<file path="src/rtl/instr_fetch_unit_pkg.sv">
// Shared types, widths and helpers for the instruction fetch unit and its skid buffer.
// Field positions follow the instruction word layout {opcode, op_a, op_b}.
package instr_fetch_unit_pkg;

   localparam int PC_W     = 8;
   localparam int INSTR_W  = 18;
   localparam int PROG_LEN = 8;
   localparam int ENTRY_W  = PC_W + INSTR_W;

   localparam int OPC_HI = 17;
   localparam int OPC_LO = 16;
   localparam int A_HI   = 15;
   localparam int A_LO   = 8;
   localparam int B_HI   = 7;
   localparam int B_LO   = 0;

   typedef enum logic [1:0] {
      OPC_0 = 2'd0,
      OPC_1 = 2'd1,
      OPC_2 = 2'd2,
      OPC_3 = 2'd3
   } opcode_e;

   typedef struct packed {
      logic [PC_W-1:0]    pc;
      logic [INSTR_W-1:0] instr;
   } fetch_entry_t;

   // Sequential successor with wrap at the end of the program image.
   function automatic logic [PC_W-1:0] pc_succ(input logic [PC_W-1:0] pc_v);
      logic [PC_W-1:0] nxt;
      if (32'(pc_v) == (PROG_LEN - 32'd1)) begin
         nxt = {PC_W{1'b0}};
      end else begin
         nxt = pc_v + PC_W'(1);
      end
      return nxt;
   endfunction

   // Out-of-range jump targets restart the program from address 0.
   function automatic logic [PC_W-1:0] pc_clamp(input logic [PC_W-1:0] pc_v);
      logic [PC_W-1:0] res;
      if (32'(pc_v) >= PROG_LEN) begin
         res = {PC_W{1'b0}};
      end else begin
         res = pc_v;
      end
      return res;
   endfunction

endpackage

</file>
<file path="src/rtl/fetch_skid_buf.sv">
// Two-entry {pc, instr} FIFO between the fetch port and the execute handshake.
// The head entry is a register so execute never sees a combinational path from instr.
module fetch_skid_buf
   import instr_fetch_unit_pkg::*;
(
   input  logic               clk,
   input  logic               reset,
   input  logic               flush,
   input  logic               push,
   input  logic [ENTRY_W-1:0] push_entry,
   input  logic               pop,
   output logic [ENTRY_W-1:0] head,
   output logic               valid,
   output logic [1:0]         cnt
);

   fetch_entry_t ent0_r;
   fetch_entry_t ent1_r;
   fetch_entry_t ent0_nxt_s;
   fetch_entry_t ent1_nxt_s;
   fetch_entry_t push_e_s;
   logic [1:0]   cnt_r;
   logic [1:0]   cnt_nxt_s;
   logic         valid_r;
   logic         pop_s;

   assign push_e_s = fetch_entry_t'(push_entry);

   // Next-state of both entries and the occupancy count.
   always_comb begin
      ent0_nxt_s = ent0_r;
      ent1_nxt_s = ent1_r;
      cnt_nxt_s  = cnt_r;
      pop_s      = pop & (cnt_r != 2'd0);
      if (flush) begin
         ent0_nxt_s = '0;
         ent1_nxt_s = '0;
         cnt_nxt_s  = 2'd0;
      end else begin
         case ({push, pop_s})
            2'b10: begin
               if (cnt_r == 2'd0) begin
                  ent0_nxt_s = push_e_s;
                  cnt_nxt_s  = 2'd1;
               end else if (cnt_r == 2'd1) begin
                  ent1_nxt_s = push_e_s;
                  cnt_nxt_s  = 2'd2;
               end else begin
                  cnt_nxt_s = cnt_r;
               end
            end
            2'b01: begin
               ent0_nxt_s = ent1_r;
               cnt_nxt_s  = cnt_r - 2'd1;
            end
            2'b11: begin
               if (cnt_r == 2'd1) begin
                  ent0_nxt_s = push_e_s;
               end else begin
                  ent0_nxt_s = ent1_r;
                  ent1_nxt_s = push_e_s;
               end
            end
            default: begin
               cnt_nxt_s = cnt_r;
            end
         endcase
      end
   end

   // Entry, count and valid registers.
   always_ff @(posedge clk) begin
      if (reset) begin
         ent0_r  <= '0;
         ent1_r  <= '0;
         cnt_r   <= 2'd0;
         valid_r <= 1'b0;
      end else begin
         ent0_r  <= ent0_nxt_s;
         ent1_r  <= ent1_nxt_s;
         cnt_r   <= cnt_nxt_s;
         valid_r <= (cnt_nxt_s != 2'd0);
      end
   end

   assign head  = ENTRY_W'(ent0_r);
   assign valid = valid_r;
   assign cnt   = cnt_r;

endmodule

</file>
<file path="src/rtl/instr_fetch_unit_chk.sv">
// Invariant checks for the fetch buffer: it never overflows and never captures when full.
module instr_fetch_unit_chk (
   input logic       clk,
   input logic       reset,
   input logic       push,
   input logic       flush,
   input logic [1:0] cnt
);

   a_no_full_capture: assert property (@(posedge clk) disable iff (reset)
      !(push && !flush && (cnt == 2'd2)))
      else $error("fetch buffer captured while full");

   a_cnt_bound: assert property (@(posedge clk) disable iff (reset)
      cnt != 2'd3)
      else $error("fetch buffer count out of range");

endmodule

</file>
<file path="src/rtl/instr_fetch_unit.sv">
// Fetch stage: owns the pc, issues reads to instruction memory, buffers the returned
// words and presents decoded fields to execute over a valid/ready handshake.
module instr_fetch_unit
   import instr_fetch_unit_pkg::*;
(
   input  logic               clk,
   input  logic               reset,
   input  logic               run,
   output logic [PC_W-1:0]    pc,
   input  logic [INSTR_W-1:0] instr,
   input  logic               redirect_valid,
   input  logic [PC_W-1:0]    redirect_pc,
   output logic               out_valid,
   input  logic               out_ready,
   output logic [PC_W-1:0]    out_pc,
   output logic [1:0]         opcode,
   output logic [7:0]         op_a,
   output logic [7:0]         op_b
);

   logic [PC_W-1:0]    pc_r;
   logic               inflight_r;
   logic [PC_W-1:0]    inflight_pc_r;
   logic               capture_s;
   logic               pop_s;
   logic               issue_s;
   logic [2:0]         cnt_next_s;
   logic [1:0]         buf_cnt_s;
   logic               buf_valid_s;
   logic [ENTRY_W-1:0] head_s;
   logic [ENTRY_W-1:0] push_entry_s;
   fetch_entry_t       head_e_s;

   // Occupancy after this edge decides whether one more read may be put in flight.
   always_comb begin
      capture_s    = inflight_r;
      pop_s        = buf_valid_s & out_ready;
      push_entry_s = {inflight_pc_r, instr};
      cnt_next_s   = {1'b0, buf_cnt_s} + {2'b00, capture_s} - {2'b00, pop_s};
      if (run && !redirect_valid && (cnt_next_s < 3'd2)) begin
         issue_s = 1'b1;
      end else begin
         issue_s = 1'b0;
      end
   end

   // Program counter and in-flight tracking; redirect outranks issue.
   always_ff @(posedge clk) begin
      if (reset) begin
         pc_r          <= {PC_W{1'b0}};
         inflight_r    <= 1'b0;
         inflight_pc_r <= {PC_W{1'b0}};
      end else if (redirect_valid) begin
         pc_r          <= pc_clamp(redirect_pc);
         inflight_r    <= 1'b0;
         inflight_pc_r <= inflight_pc_r;
      end else if (issue_s) begin
         pc_r          <= pc_succ(pc_r);
         inflight_r    <= 1'b1;
         inflight_pc_r <= pc_r;
      end else begin
         pc_r          <= pc_r;
         inflight_r    <= 1'b0;
         inflight_pc_r <= inflight_pc_r;
      end
   end

   fetch_skid_buf u_buf (
      .clk        (clk),
      .reset      (reset),
      .flush      (redirect_valid),
      .push       (capture_s),
      .push_entry (push_entry_s),
      .pop        (pop_s),
      .head       (head_s),
      .valid      (buf_valid_s),
      .cnt        (buf_cnt_s)
   );

   instr_fetch_unit_chk u_chk (
      .clk   (clk),
      .reset (reset),
      .push  (capture_s),
      .flush (redirect_valid),
      .cnt   (buf_cnt_s)
   );

   assign head_e_s  = fetch_entry_t'(head_s);
   assign pc        = pc_r;
   assign out_valid = buf_valid_s;
   assign out_pc    = head_e_s.pc;
   assign opcode    = head_e_s.instr[OPC_HI:OPC_LO];
   assign op_a      = head_e_s.instr[A_HI:A_LO];
   assign op_b      = head_e_s.instr[B_HI:B_LO];

endmodule
</file>
<file path="config.mk">
export PLATFORM = asap7
export DESIGN_NAME = instr_fetch_unit
export DESIGN_NICKNAME = d
export VERILOG_FILES = /design/src/rtl/instr_fetch_unit_pkg.sv /design/src/rtl/fetch_skid_buf.sv /design/src/rtl/instr_fetch_unit_chk.sv /design/src/rtl/instr_fetch_unit.sv
export SDC_FILE = /design/constraint.sdc
export NUM_CORES = 1
export LEC_CHECK = 0
export BUFFER_PORTS_ARGS = -buffer_cell BUFx2_ASAP7_75t_R
export CORE_ASPECT_RATIO = 0.7
export CORE_MARGIN = 0.5
export CORE_UTILIZATION = 57
export CORNER = WC
export CTS_CLUSTER_DIAMETER = 20
export DETAILED_ROUTE_END_ITERATION = 8
export PLACE_DENSITY_LB_ADDON = 0.2
export SKIP_CTS_REPAIR_TIMING = 1
export SLEW_MARGIN = 20
export SYNTH_ARGS = -nofsm -noshare
export SYNTH_HDL_FRONTEND = slang
export SYNTH_SLANG_ARGS = --single-unit
</file>
<file path="constraint.sdc">
# times in ps, capacitances in fF
create_clock -name clk -period 520 [get_ports clk]
set_clock_uncertainty 10 [all_clocks]
set_input_delay 130 -clock clk [delete_from_list [all_inputs] [get_ports clk]]
set_output_delay 130 -clock clk [all_outputs]
set_load 3 [all_outputs]
</file>
==> results of run 1 <==
[per-layer routing]
layer / share of wire [%] / global-route usage [%]
M7: 0 / 0
M4: 10 / 3.76
M6: 0 / 0
M5: 3.3 / 2.92
M3: 42 / 16.3
M2: 45 / 25.9
[how the worst min path moves through the flow]
stage | from | end | cells after the start
3_5_place_dp | u_buf.head[20] | u_buf.head[20] | 1
3_3_place_gp | u_buf.head[24] | u_buf.head[24] | 1
6_report | instr[11] | u_buf.ent1_r[11] | 2
2_1_floorplan | u_buf.head[18] | u_buf.head[18] | 1
4_1_cts | instr[11] | u_buf.ent1_r[11] | 2
5_1_grt | instr[11] | u_buf.ent1_r[11] | 2
[per-stage QoR]
stage,utilization (%),cell area (µm²),hold slack (ps),instances
after global placement,58.1,55.4,76.0,506
after detailed placement,58.1,55.4,76.5,506
after floorplan,-,56.0,72.5,459
after global routing,60.1,57.3,69.9,522
final,60.1,57.3,75.6,522
after CTS,60.1,57.3,74.3,522
[worst max-delay path: cells and delay by family, from the launching register on]
family | cells | cell delay (ps)
compound gates | 1 | 55
buf+inv | 2 | 120
flops | 1 | 132
simple gates | 3 | 147
[sequential cells by signal, summed over array words and instances, names as in the netlist]
name           flops
capture_s          1
u_buf.valid        1
inflight_pc_r      8
pc                 8
u_buf.head        26
u_buf.ent1_r      26
u_buf.cnt          2
[report_power, final]
group / leakage [µW] / internal (µW) / switching, µW
clock: 0.0334 / 48.5 / 45.3
sequential: 0.184 / 132 / 1.69
combinational: 0.564 / 12.0 / 11.8
total: 0.782 / 192 / 58.8
[kinds of logic (layout without fill, tap and decap cells)]
group / after synthesis / in the layout / synth area share [%]
buffers and inverters: 155 / 158 / 19.7
AOI/OAI and AO/OA: 117 / 117 / 23.9
and+or+nand+nor: 112 / 112 / 18.1
DFF: 72 / 72 / 37.5
xor gates and xnor gates: 3 / 3 / 0.859
[cells in the final DEF, fill, tap and decap left out, types with 9 or more instances in the layout]
master	count
AND3x1	25
AO21x1	31
AOI211x1	9
BUFx2	68
BUFx4	9
DFFHQNx1	72
INVx1	67
NAND2x1	34
OA211x2	63
OR3x1	22
[layout make-up]
type	count	area, µm²
Inverter	70	3.11
Fill cell	490	38.1
Timing Repair Buffer	72	5.53
Sequential cell	72	21.0
Clock buffer	13	1.66
Tap cell	60	1.75
Clock inverter	3	0.248
Multi-Input combinational cell	232	24.0
==> impl_metrics.py, run 1 <==
metrics = {
    "yosys": {
        "postSynth.asyncResetShare_pct": 0,
        "synthTopCellsByCount": "DFFHQNx1, INVx1, OA211x2, BUFx2, NAND2x1",
        "synth_cells": 459,
        "ys.flop_type": "DFFHQNx1",
        "ys_ff_latch": 72,
        "syn_avg_cell_area_um2": 0.122,
        "netlist_area_um2": 56.0,
        "synth_seq_area_share_pct": 37.5,
        "synth_top_area_share_pct": 37.5,
        "synth_area_leaders": "DFFHQNx1, OA211x2, BUFx2",
        "synth_cell_types": 29,
        "syn-num-nets": 490,
        "synth_warnings": 1,
        "synth_largest_area_cell": "DFFHQNx1",
        "yosysMostFrequentCell": "DFFHQNx1",
    },
    "die": {
        "die_height_um": 9.29,
        "die_area_um2": 119,
        "pin_count": 66,
        "start_util_pct": 58.7,
        "rows": 30,
        "die_x_um": 12.8,
        "core_region_area_um2": 95.4,
    },
    "worst_setup_path": {
        "crit_path_end_kind": "flip-flop",
        "critical-path-slowest-cell": "DFFHQNx1",
        "cp_cell_sequence": "NAND2x2, AND3x1, BUFx5, NOR2x1, BUFx6f, OA211x2",
        "required_ps": 597,
        "worstRegToRegCells": 6,
        "crit_start": "u_buf.cnt[1]",
        "reg2reg_to": "u_buf.head[5]",
        "path_max_fanout": 38,
        "r2r-start": "u_buf.cnt[1]",
        "crit_end": "u_buf.head[5]",
        "cpPeakStageDelay_ps": 132,
        "crit_path_start_kind": "flip-flop",
        "critPathKind": "flip-flop to flip-flop",
        "cp.arrival_ps": 556,
        "rrSetupSlack_ps": 40,
    },
    "clock_tree": {
        "h-tree-depth": 3,
        "clock_latency_ps": 92,
        "clk_path_buf_depth": 2,
        "clock_tree.root_cell": "BUFx4",
        "cts.sinks": 72,
        "cts_buffers": 9,
        "clkTransAtPathRegs_ps": 36,
        "cts_tree": "built",
    },
    "sta": {
        "max_slew_margin_pct": 52.7,
        "fmax_mhz": 2080,
        "rsz0062_at_grt": "false",
        "finalSetupTns_ps": 0,
        "finalCritPeriodShare_pct": 92.2,
        "worstMarginPinSlew_ps": 151,
        "finalSetupViolCount": 0,
        "period_minus_slack_ps": 480,
        "hold_violations": 0,
        "fin_ws_ps": 40.3,
        "slew_viol_final": 0,
    },
    "final_layout": {
        "final_nets": 488,
        "layout-drive-gt1-share_pct": 39.2,
        "antenna_cells": 0,
        "area_growth_syn_to_layout_pct": 2.29,
    },
    "placement": {
        "place_ws_ps": 49.7,
        "gp_congestion": 0.522,
        "hpwl_um": 639,
        "io_buffer_count": 65,
    },
    "route": {
        "wl_m3_um": 381,
        "drt-initial-drc-count": 137,
        "dr_wl_m4_um": 92,
        "drtPass1Iterations": 4,
        "routed-via-count": 3691,
        "m2Wirelength_um": 412,
        "viasPerCell": 7.07,
        "drc": 0,
        "antenna_left": 0,
        "wl_per_cell_um": 1.76,
        "drt_wl_total_um": 917,
    },
    "global_route": {
        "grt_max_degree": 53,
        "grt.total_usage_pct": 9.88,
        "overflow": 0,
        "grt_pass1_wl_um": 1510,
        "first_global_vias": 3378,
    },
    "job": {
        "maxCapViolCount": 0,
    },
    "pwr": {
        "totalPowerFinal_uw": 252,
        "power_per_cell_area_mw_per_mm2": 4400,
        "vdd_drop_max_mv": 1.91,
        "power_leakage_uw": 0.782,
    },
    "worst_hold_path": {
        "hold_path_class": "primary input to flip-flop",
    },
    "outcome": {
        "status": "complete, no violations",
    },
}
(Power assumes the default switching activity.)
==> run 2: changes to the inputs <==
--- a/config.mk
+++ b/config.mk
@@ -5,6 +5,7 @@
 export SDC_FILE = /design/constraint.sdc
 export NUM_CORES = 1
 export LEC_CHECK = 0
+export ABC_AREA = 1
 export BUFFER_PORTS_ARGS = -buffer_cell BUFx2_ASAP7_75t_R
 export CORE_ASPECT_RATIO = 0.7
 export CORE_MARGIN = 0.5
==> run 2 against run 1 <==
Net effect: sequential share of layout area shrank 7.8 points; combinational power grew 38%; register-to-register slack gained 4 ps; sequential power is essentially flat; maximum frequency grew 0.89%; sequential cell count is the same; final area grew 27%; die area grew 15%; global-route usage grew 1.5 points; highest routed layer unchanged.
==> impl_metrics.py, run 2 <==
metrics = {
    "final_layout": {
        "final_nets": 647,
        "layout-drive-gt1-share_pct": 30.3,
        "stdcell_area_um2": 72.8,
        "final_common_cell": "INVx1",
        "area_growth_syn_to_layout_pct": 11.6,
        "stdcell_count": 684,
        "finish.utilization_pct": 66.1,
        "final_cell_mix": "INVx1, BUFx2, DFFHQNx1",
        "antenna_cells": 0,
    },
    "placement": {
        "place_ws_ps": 47.3,
        "gp_congestion": 0.552,
        "hpwl_um": 874,
        "io_buffer_count": 65,
        "place_inst": 669,
        "placed_area_um2": 71.0,
    },
    "clock_tree": {
        "clock_tree.root_cell": "BUFx4",
        "cts.sinks": 72,
        "clkTransAtPathRegs_ps": 33,
        "clk_path_buf_depth": 2,
        "cts_buffers": 9,
        "clock_latency_ps": 91,
        "cts_tree": "built",
        "h-tree-depth": 3,
    },
    "route": {
        "m2Wirelength_um": 489,
        "routed-via-count": 4800,
        "viasPerCell": 7.02,
        "drt_wl_total_um": 1210,
        "antenna_left": 0,
        "drc": 0,
        "wl_m3_um": 573,
        "dr_wl_m4_um": 107,
        "drtPass1Iterations": 3,
        "drt-initial-drc-count": 42,
        "wl_per_cell_um": 1.76,
    },
    "die": {
        "die_area_um2": 137,
        "core_region_area_um2": 110,
        "die_x_um": 13.8,
        "pin_count": 66,
        "die_height_um": 9.95,
        "rows": 32,
        "start_util_pct": 59.2,
    },
    "yosys": {
        "postSynth.asyncResetShare_pct": 0,
        "synth_top_area_share_pct": 32.2,
        "synth_largest_area_cell": "DFFHQNx1",
        "ys_ff_latch": 72,
        "syn_avg_cell_area_um2": 0.118,
        "synth_area_leaders": "DFFHQNx1, AOI21x1, OA21x2",
        "synth_warnings": 1,
        "syn-num-nets": 584,
        "synth_compound_area_share_pct": 41.3,
        "ys.flop_type": "DFFHQNx1",
        "synthTopCellsByCount": "INVx1, DFFHQNx1, AOI21x1, OA21x2, AO21x1",
        "synth_cell_types": 32,
        "yosysMostFrequentCell": "INVx1",
        "synth_seq_area_share_pct": 32.2,
        "synth-simple-area-share_pct": 14.5,
        "netlist_area_um2": 65.2,
        "synth_cells": 553,
        "synthAdderAreaFrac_pct": 0,
        "synthXorXnorAreaFrac_pct": 0.246,
        "synth_comb_area_leader": "compound AO/OA/AOI/OAI gates",
    },
    "worst_setup_path": {
        "rrSetupSlack_ps": 45,
        "crit_path_end_kind": "flip-flop",
        "required_ps": 581,
        "crit_path_start_kind": "flip-flop",
        "cp.arrival_ps": 537,
        "critPathKind": "flip-flop to flip-flop",
        "path_max_fanout": 16,
    },
    "sta": {
        "period_minus_slack_ps": 475,
        "finalSetupViolCount": 0,
        "hold_violations": 0,
        "slew_viol_final": 0,
        "fmax_mhz": 2100,
        "max_slew_margin_pct": 48.1,
        "fin_ws_ps": 44.5,
        "worstMarginPinSlew_ps": 166,
        "finalSetupTns_ps": 0,
        "rsz0062_at_grt": "false",
        "finalCritPeriodShare_pct": 91.4,
    },
    "pwr": {
        "power_leakage_uw": 0.955,
        "power_per_cell_area_mw_per_mm2": 3540,
        "vdd_drop_max_mv": 1.41,
    },
    "global_route": {
        "grt_use_m2_pct": 27.3,
        "busiest_layer": "M2",
        "overflow": 0,
        "grt.total_usage_pct": 11.3,
        "first_global_vias": 4546,
        "grtUsagem3_pct": 21.8,
        "grt_pass1_wl_um": 2030,
        "grt_max_degree": 27,
        "m4_usage_pct": 2.94,
    },
    "outcome": {
        "status": "complete, no violations",
    },
    "worst_hold_path": {
        "hold_path_class": "primary input to flip-flop",
    },
    "job": {
        "maxCapViolCount": 0,
    },
}
run 2: cells by family after synthesis:
| family | after synthesis |
|---|---|
| XOR/XNOR | 1 |
| flip-flops | 72 |
| AND/OR/NAND/NOR | 101 |
| AO/OA/AOI/OAI | 244 |
| buffers and inverters | 135 |
run 2: path summary, 6_finish.rpt:
path | start | end | cells past startpoint
max | u_buf.cnt[0] | u_buf.ent1_r[3] | 8
max reg2reg | u_buf.cnt[0] | u_buf.ent1_r[3] | 8
min | instr[10] | u_buf.head[10] | 3
min reg2reg | pc[5] | inflight_pc_r[5] | 1
run 2: where the power goes:
part	leakage (µW)	switching (µW)	internal [µW]	total, µW
registers	0.184	1.64	132	134
logic	0.740	19.0	14.0	33.7
clock network	0.0301	44.6	45.7	90.3
total	0.955	65.2	191	258
run 2: cell type report:
type | count | area (µm²)
fill | 606 | 37.3
multi-input combinational | 346 | 36.6
sequential | 72 | 21.0
timing repair buffer | 89 | 7.16
inverter | 98 | 4.45
tap | 64 | 1.87
clock buffer | 14 | 1.68
clock inverter | 1 | 0.0729
run 2: metal layers:
layer | up-vias | part of all wire, %
M1 | 1940 | -
M2 | 2547 | 41
M3 | 259 | 48
M4 | 54 | 8.9
M5 | 0 | 2.8
M6 | 0 | 0
M7 | - | 0
run 2: worst max-delay path, stage by stage (launching register included):
cell	delay, ps
DFFHQNx1	129
INVx1	43
NAND2x2	69
BUFx6f	63
NOR2x1	21
AO21x1	43
AOI21x1	25
OAI21x1	23
AOI21x1	20
run 2: per-stage QoR:
step                      hold slack, ps  total power [µW]
after floorplan                     65.6               164
after global placement              67.4               172
after detailed placement            70.0               172
after CTS                           58.8               259
after global routing                56.1               264
final                               62.1               258
==> run 3: changes to the inputs <==
--- a/config.mk
+++ b/config.mk
@@ -18,4 +18,6 @@
 export SLEW_MARGIN = 20
 export SYNTH_ARGS = -nofsm -noshare
 export SYNTH_HDL_FRONTEND = slang
+export SYNTH_HIERARCHICAL = 1
+export SYNTH_MINIMUM_KEEP_SIZE = 0
 export SYNTH_SLANG_ARGS = --single-unit
==> run 3 against run 2 <==
Net effect: synthesized cell count rose by 3.1%; clock power is 7.0% higher; clock-buffer cell count did not move; highest routed layer unchanged.
==> impl_metrics.py, run 3 <==
metrics = {
    "outcome": {
        "status": "complete, no violations",
    },
    "worst_setup_path": {
        "path_max_fanout": 9,
        "cpPeakStageDelay_ps": 117,
        "critPathKind": "flip-flop to flip-flop",
        "critical-path-slowest-cell": "DFFHQNx1",
        "cp_cell_sequence": "INVx2, INVx1, OAI21x1, AOI21x1, NAND2x2, BUFx2, NOR2x1, NOR2x1, NOR2x1",
        "crit_path_end_kind": "flip-flop",
        "crit_path_start_kind": "flip-flop",
        "required_ps": 582,
        "cp.arrival_ps": 509,
        "cp_common_cell": "NOR2x1",
    },
    "pwr": {
        "vdd_drop_max_mv": 1.80,
        "clkPwrFrac_pct": 36.6,
        "internal_power_uw": 195,
        "p_seq_share_pct": 50.3,
        "p_comb_share_pct": 13.2,
        "swShare_pct": 25.6,
        "power_leakage_uw": 0.973,
        "power_per_cell_area_mw_per_mm2": 3440,
        "p_switching_uw": 67.8,
    },
    "route": {
        "drtPass1Iterations": 2,
        "routed-via-count": 4984,
        "wl_per_cell_um": 1.85,
        "antenna_left": 0,
        "drt-initial-drc-count": 59,
        "viasPerCell": 7.12,
        "drt_wl_total_um": 1300,
        "drc": 0,
    },
    "yosys": {
        "syn_avg_cell_area_um2": 0.122,
        "synth_area_leaders": "DFFHQNx1, AOI21x1, OAI21x1",
        "netlist_area_um2": 69.3,
        "ys_ff_latch": 72,
        "syn-num-nets": 601,
        "synth_warnings": 33,
        "ys.flop_type": "DFFHQNx1",
        "synth_largest_area_cell": "DFFHQNx1",
        "synth_cell_types": 27,
        "synth_top_area_share_pct": 30.3,
        "synthTopCellsByCount": "AOI21x1, NAND2x1, INVx1, OAI21x1, DFFHQNx1",
        "synth_cells": 570,
        "postSynth.asyncResetShare_pct": 0,
        "synth_seq_area_share_pct": 30.3,
        "yosysMostFrequentCell": "AOI21x1",
    },
    "die": {
        "core_region_area_um2": 120,
        "die_height_um": 10.2,
        "die_x_um": 14.2,
        "rows": 34,
        "start_util_pct": 57.6,
        "die_area_um2": 145,
        "pin_count": 66,
    },
    "final_layout": {
        "multi_input_area_um2": 41.2,
        "fillers": 638,
        "final_common_cell": "AOI21x1",
        "area_growth_syn_to_layout_pct": 10.7,
        "final_cell_mix": "AOI21x1, NAND2x1, INVx1",
        "final_nets": 659,
        "ff_latch_area_um2": 21.0,
        "antenna_cells": 0,
        "layout-drive-gt1-share_pct": 21.5,
    },
    "sta": {
        "finalCritPeriodShare_pct": 86.1,
        "holdWs_ps": 64.6,
        "worstMarginPinSlew_ps": 195,
        "hold_violations": 0,
        "period_minus_slack_ps": 448,
        "max_slew_margin_pct": 39.1,
        "finalSetupTns_ps": 0,
        "rsz0062_at_grt": "false",
        "finalSetupViolCount": 0,
        "slew_viol_final": 0,
        "fmax_mhz": 2230,
    },
    "global_route": {
        "first_global_vias": 4781,
        "grt.total_usage_pct": 11.9,
        "grt_pass1_wl_um": 2190,
        "overflow": 0,
        "grt_max_degree": 44,
    },
    "placement": {
        "hpwl_um": 922,
        "io_buffer_count": 65,
        "gp_congestion": 0.557,
    },
    "worst_hold_path": {
        "hold_path_class": "primary input to flip-flop",
    },
    "clock_tree": {
        "clock_tree.root_cell": "BUFx4",
        "cts_buffers": 9,
        "h-tree-depth": 3,
        "cts.sinks": 72,
        "cts_tree": "built",
        "clkTransAtPathRegs_ps": 35,
        "clock_latency_ps": 91,
        "clk_path_buf_depth": 2,
    },
    "job": {
        "maxCapViolCount": 0,
    },
}
==> run 3: changes by cell type after synthesis, moves of 16 or more <==
cell | before | now
OAI21x1 | 44 | 77
AO21x1 | 48 | 9
AOI22x1 | 2 | 18
NOR2x1 | 40 | 12
NAND2x1 | 34 | 91
OA21x2 | 59 | 2
AOI21x1 | 61 | 126
==> run 3: path summary, 6_finish.rpt <==
| path | cells past startpoint | to | slack, ps | from |
|---|---|---|---|---|
| max | 9 | pc[6] | 72 | u_buf/cnt[1] |
| min | 3 | u_buf/head[5] | 65 | instr[5] |
| max reg2reg | 9 | pc[6] | 72 | u_buf/cnt[1] |
| min reg2reg | 1 | inflight_pc_r[4] | 77 | pc[4] |
==> run 3: final cells by class <==
cell class	count	share of cell area, %
Clock buffer	14	2.37
Clock inverter	1	0.0949
Multi-Input combinational cell	374	53.6
Tap cell	68	2.58
Inverter	86	5.20
Sequential cell	72	27.3
Timing Repair Buffer	85	8.77
==> run 3: power groups by stage <==
stage / Clock (µW) / Combinational, µW / Sequential [µW]
5_1_grt: 102 / 36.6 / 133
4_1_cts: 97.8 / 34.9 / 133
6_report: 96.6 / 34.8 / 133
3_5_place_dp: 0 / 34.8 / 138
2_1_floorplan: 0 / 26.3 / 138
3_3_place_gp: 0 / 34.5 / 138
==> run 3: critical path: cells and delay by family, from the launching register on <==
family,cells,cell delay [ps]
AOI/OAI and AO/OA,2,60
buffers and inverters,3,124
and+or+nand+nor,4,113
DFF,1,117
==> run 3: metal layers <==
| layer | vias to the layer above | GRT usage (%) | routed length, µm |
|---|---|---|---|
| M4 | 48 | 2.93 | 110 |
| M5 | 0 | 2.38 | 26 |
| M3 | 271 | 22.7 | 624 |
| M6 | 0 | 0 | 0 |
| M2 | 2690 | 29.7 | 536 |
| M1 | 1975 | - | - |
| M7 | - | 0 | 0 |
==> run 3: cell families (layout without fill, tap and decap cells) <==
group,after synthesis,in the layout,share of synthesized area (%)
simple gates,133,133,17.9
flops,72,72,30.3
compound gates,239,239,41.0
xor+xnor,2,2,0.463
buf+inv,124,186,10.3
==> run 3: per-stage QoR <==
stage               util, %  setup WS, ps  total power [µW]  area [µm²]  std cells
global placement       62.2          49.2               172        74.9        685
detailed placement     62.2          51.4               173        74.9        685
finish                 63.7          72.4               264        76.8        700
global route           63.7          52.2               271        76.8        700
floorplan                 -          60.0               164        69.3        570
CTS                    63.7          73.2               265        76.8        700
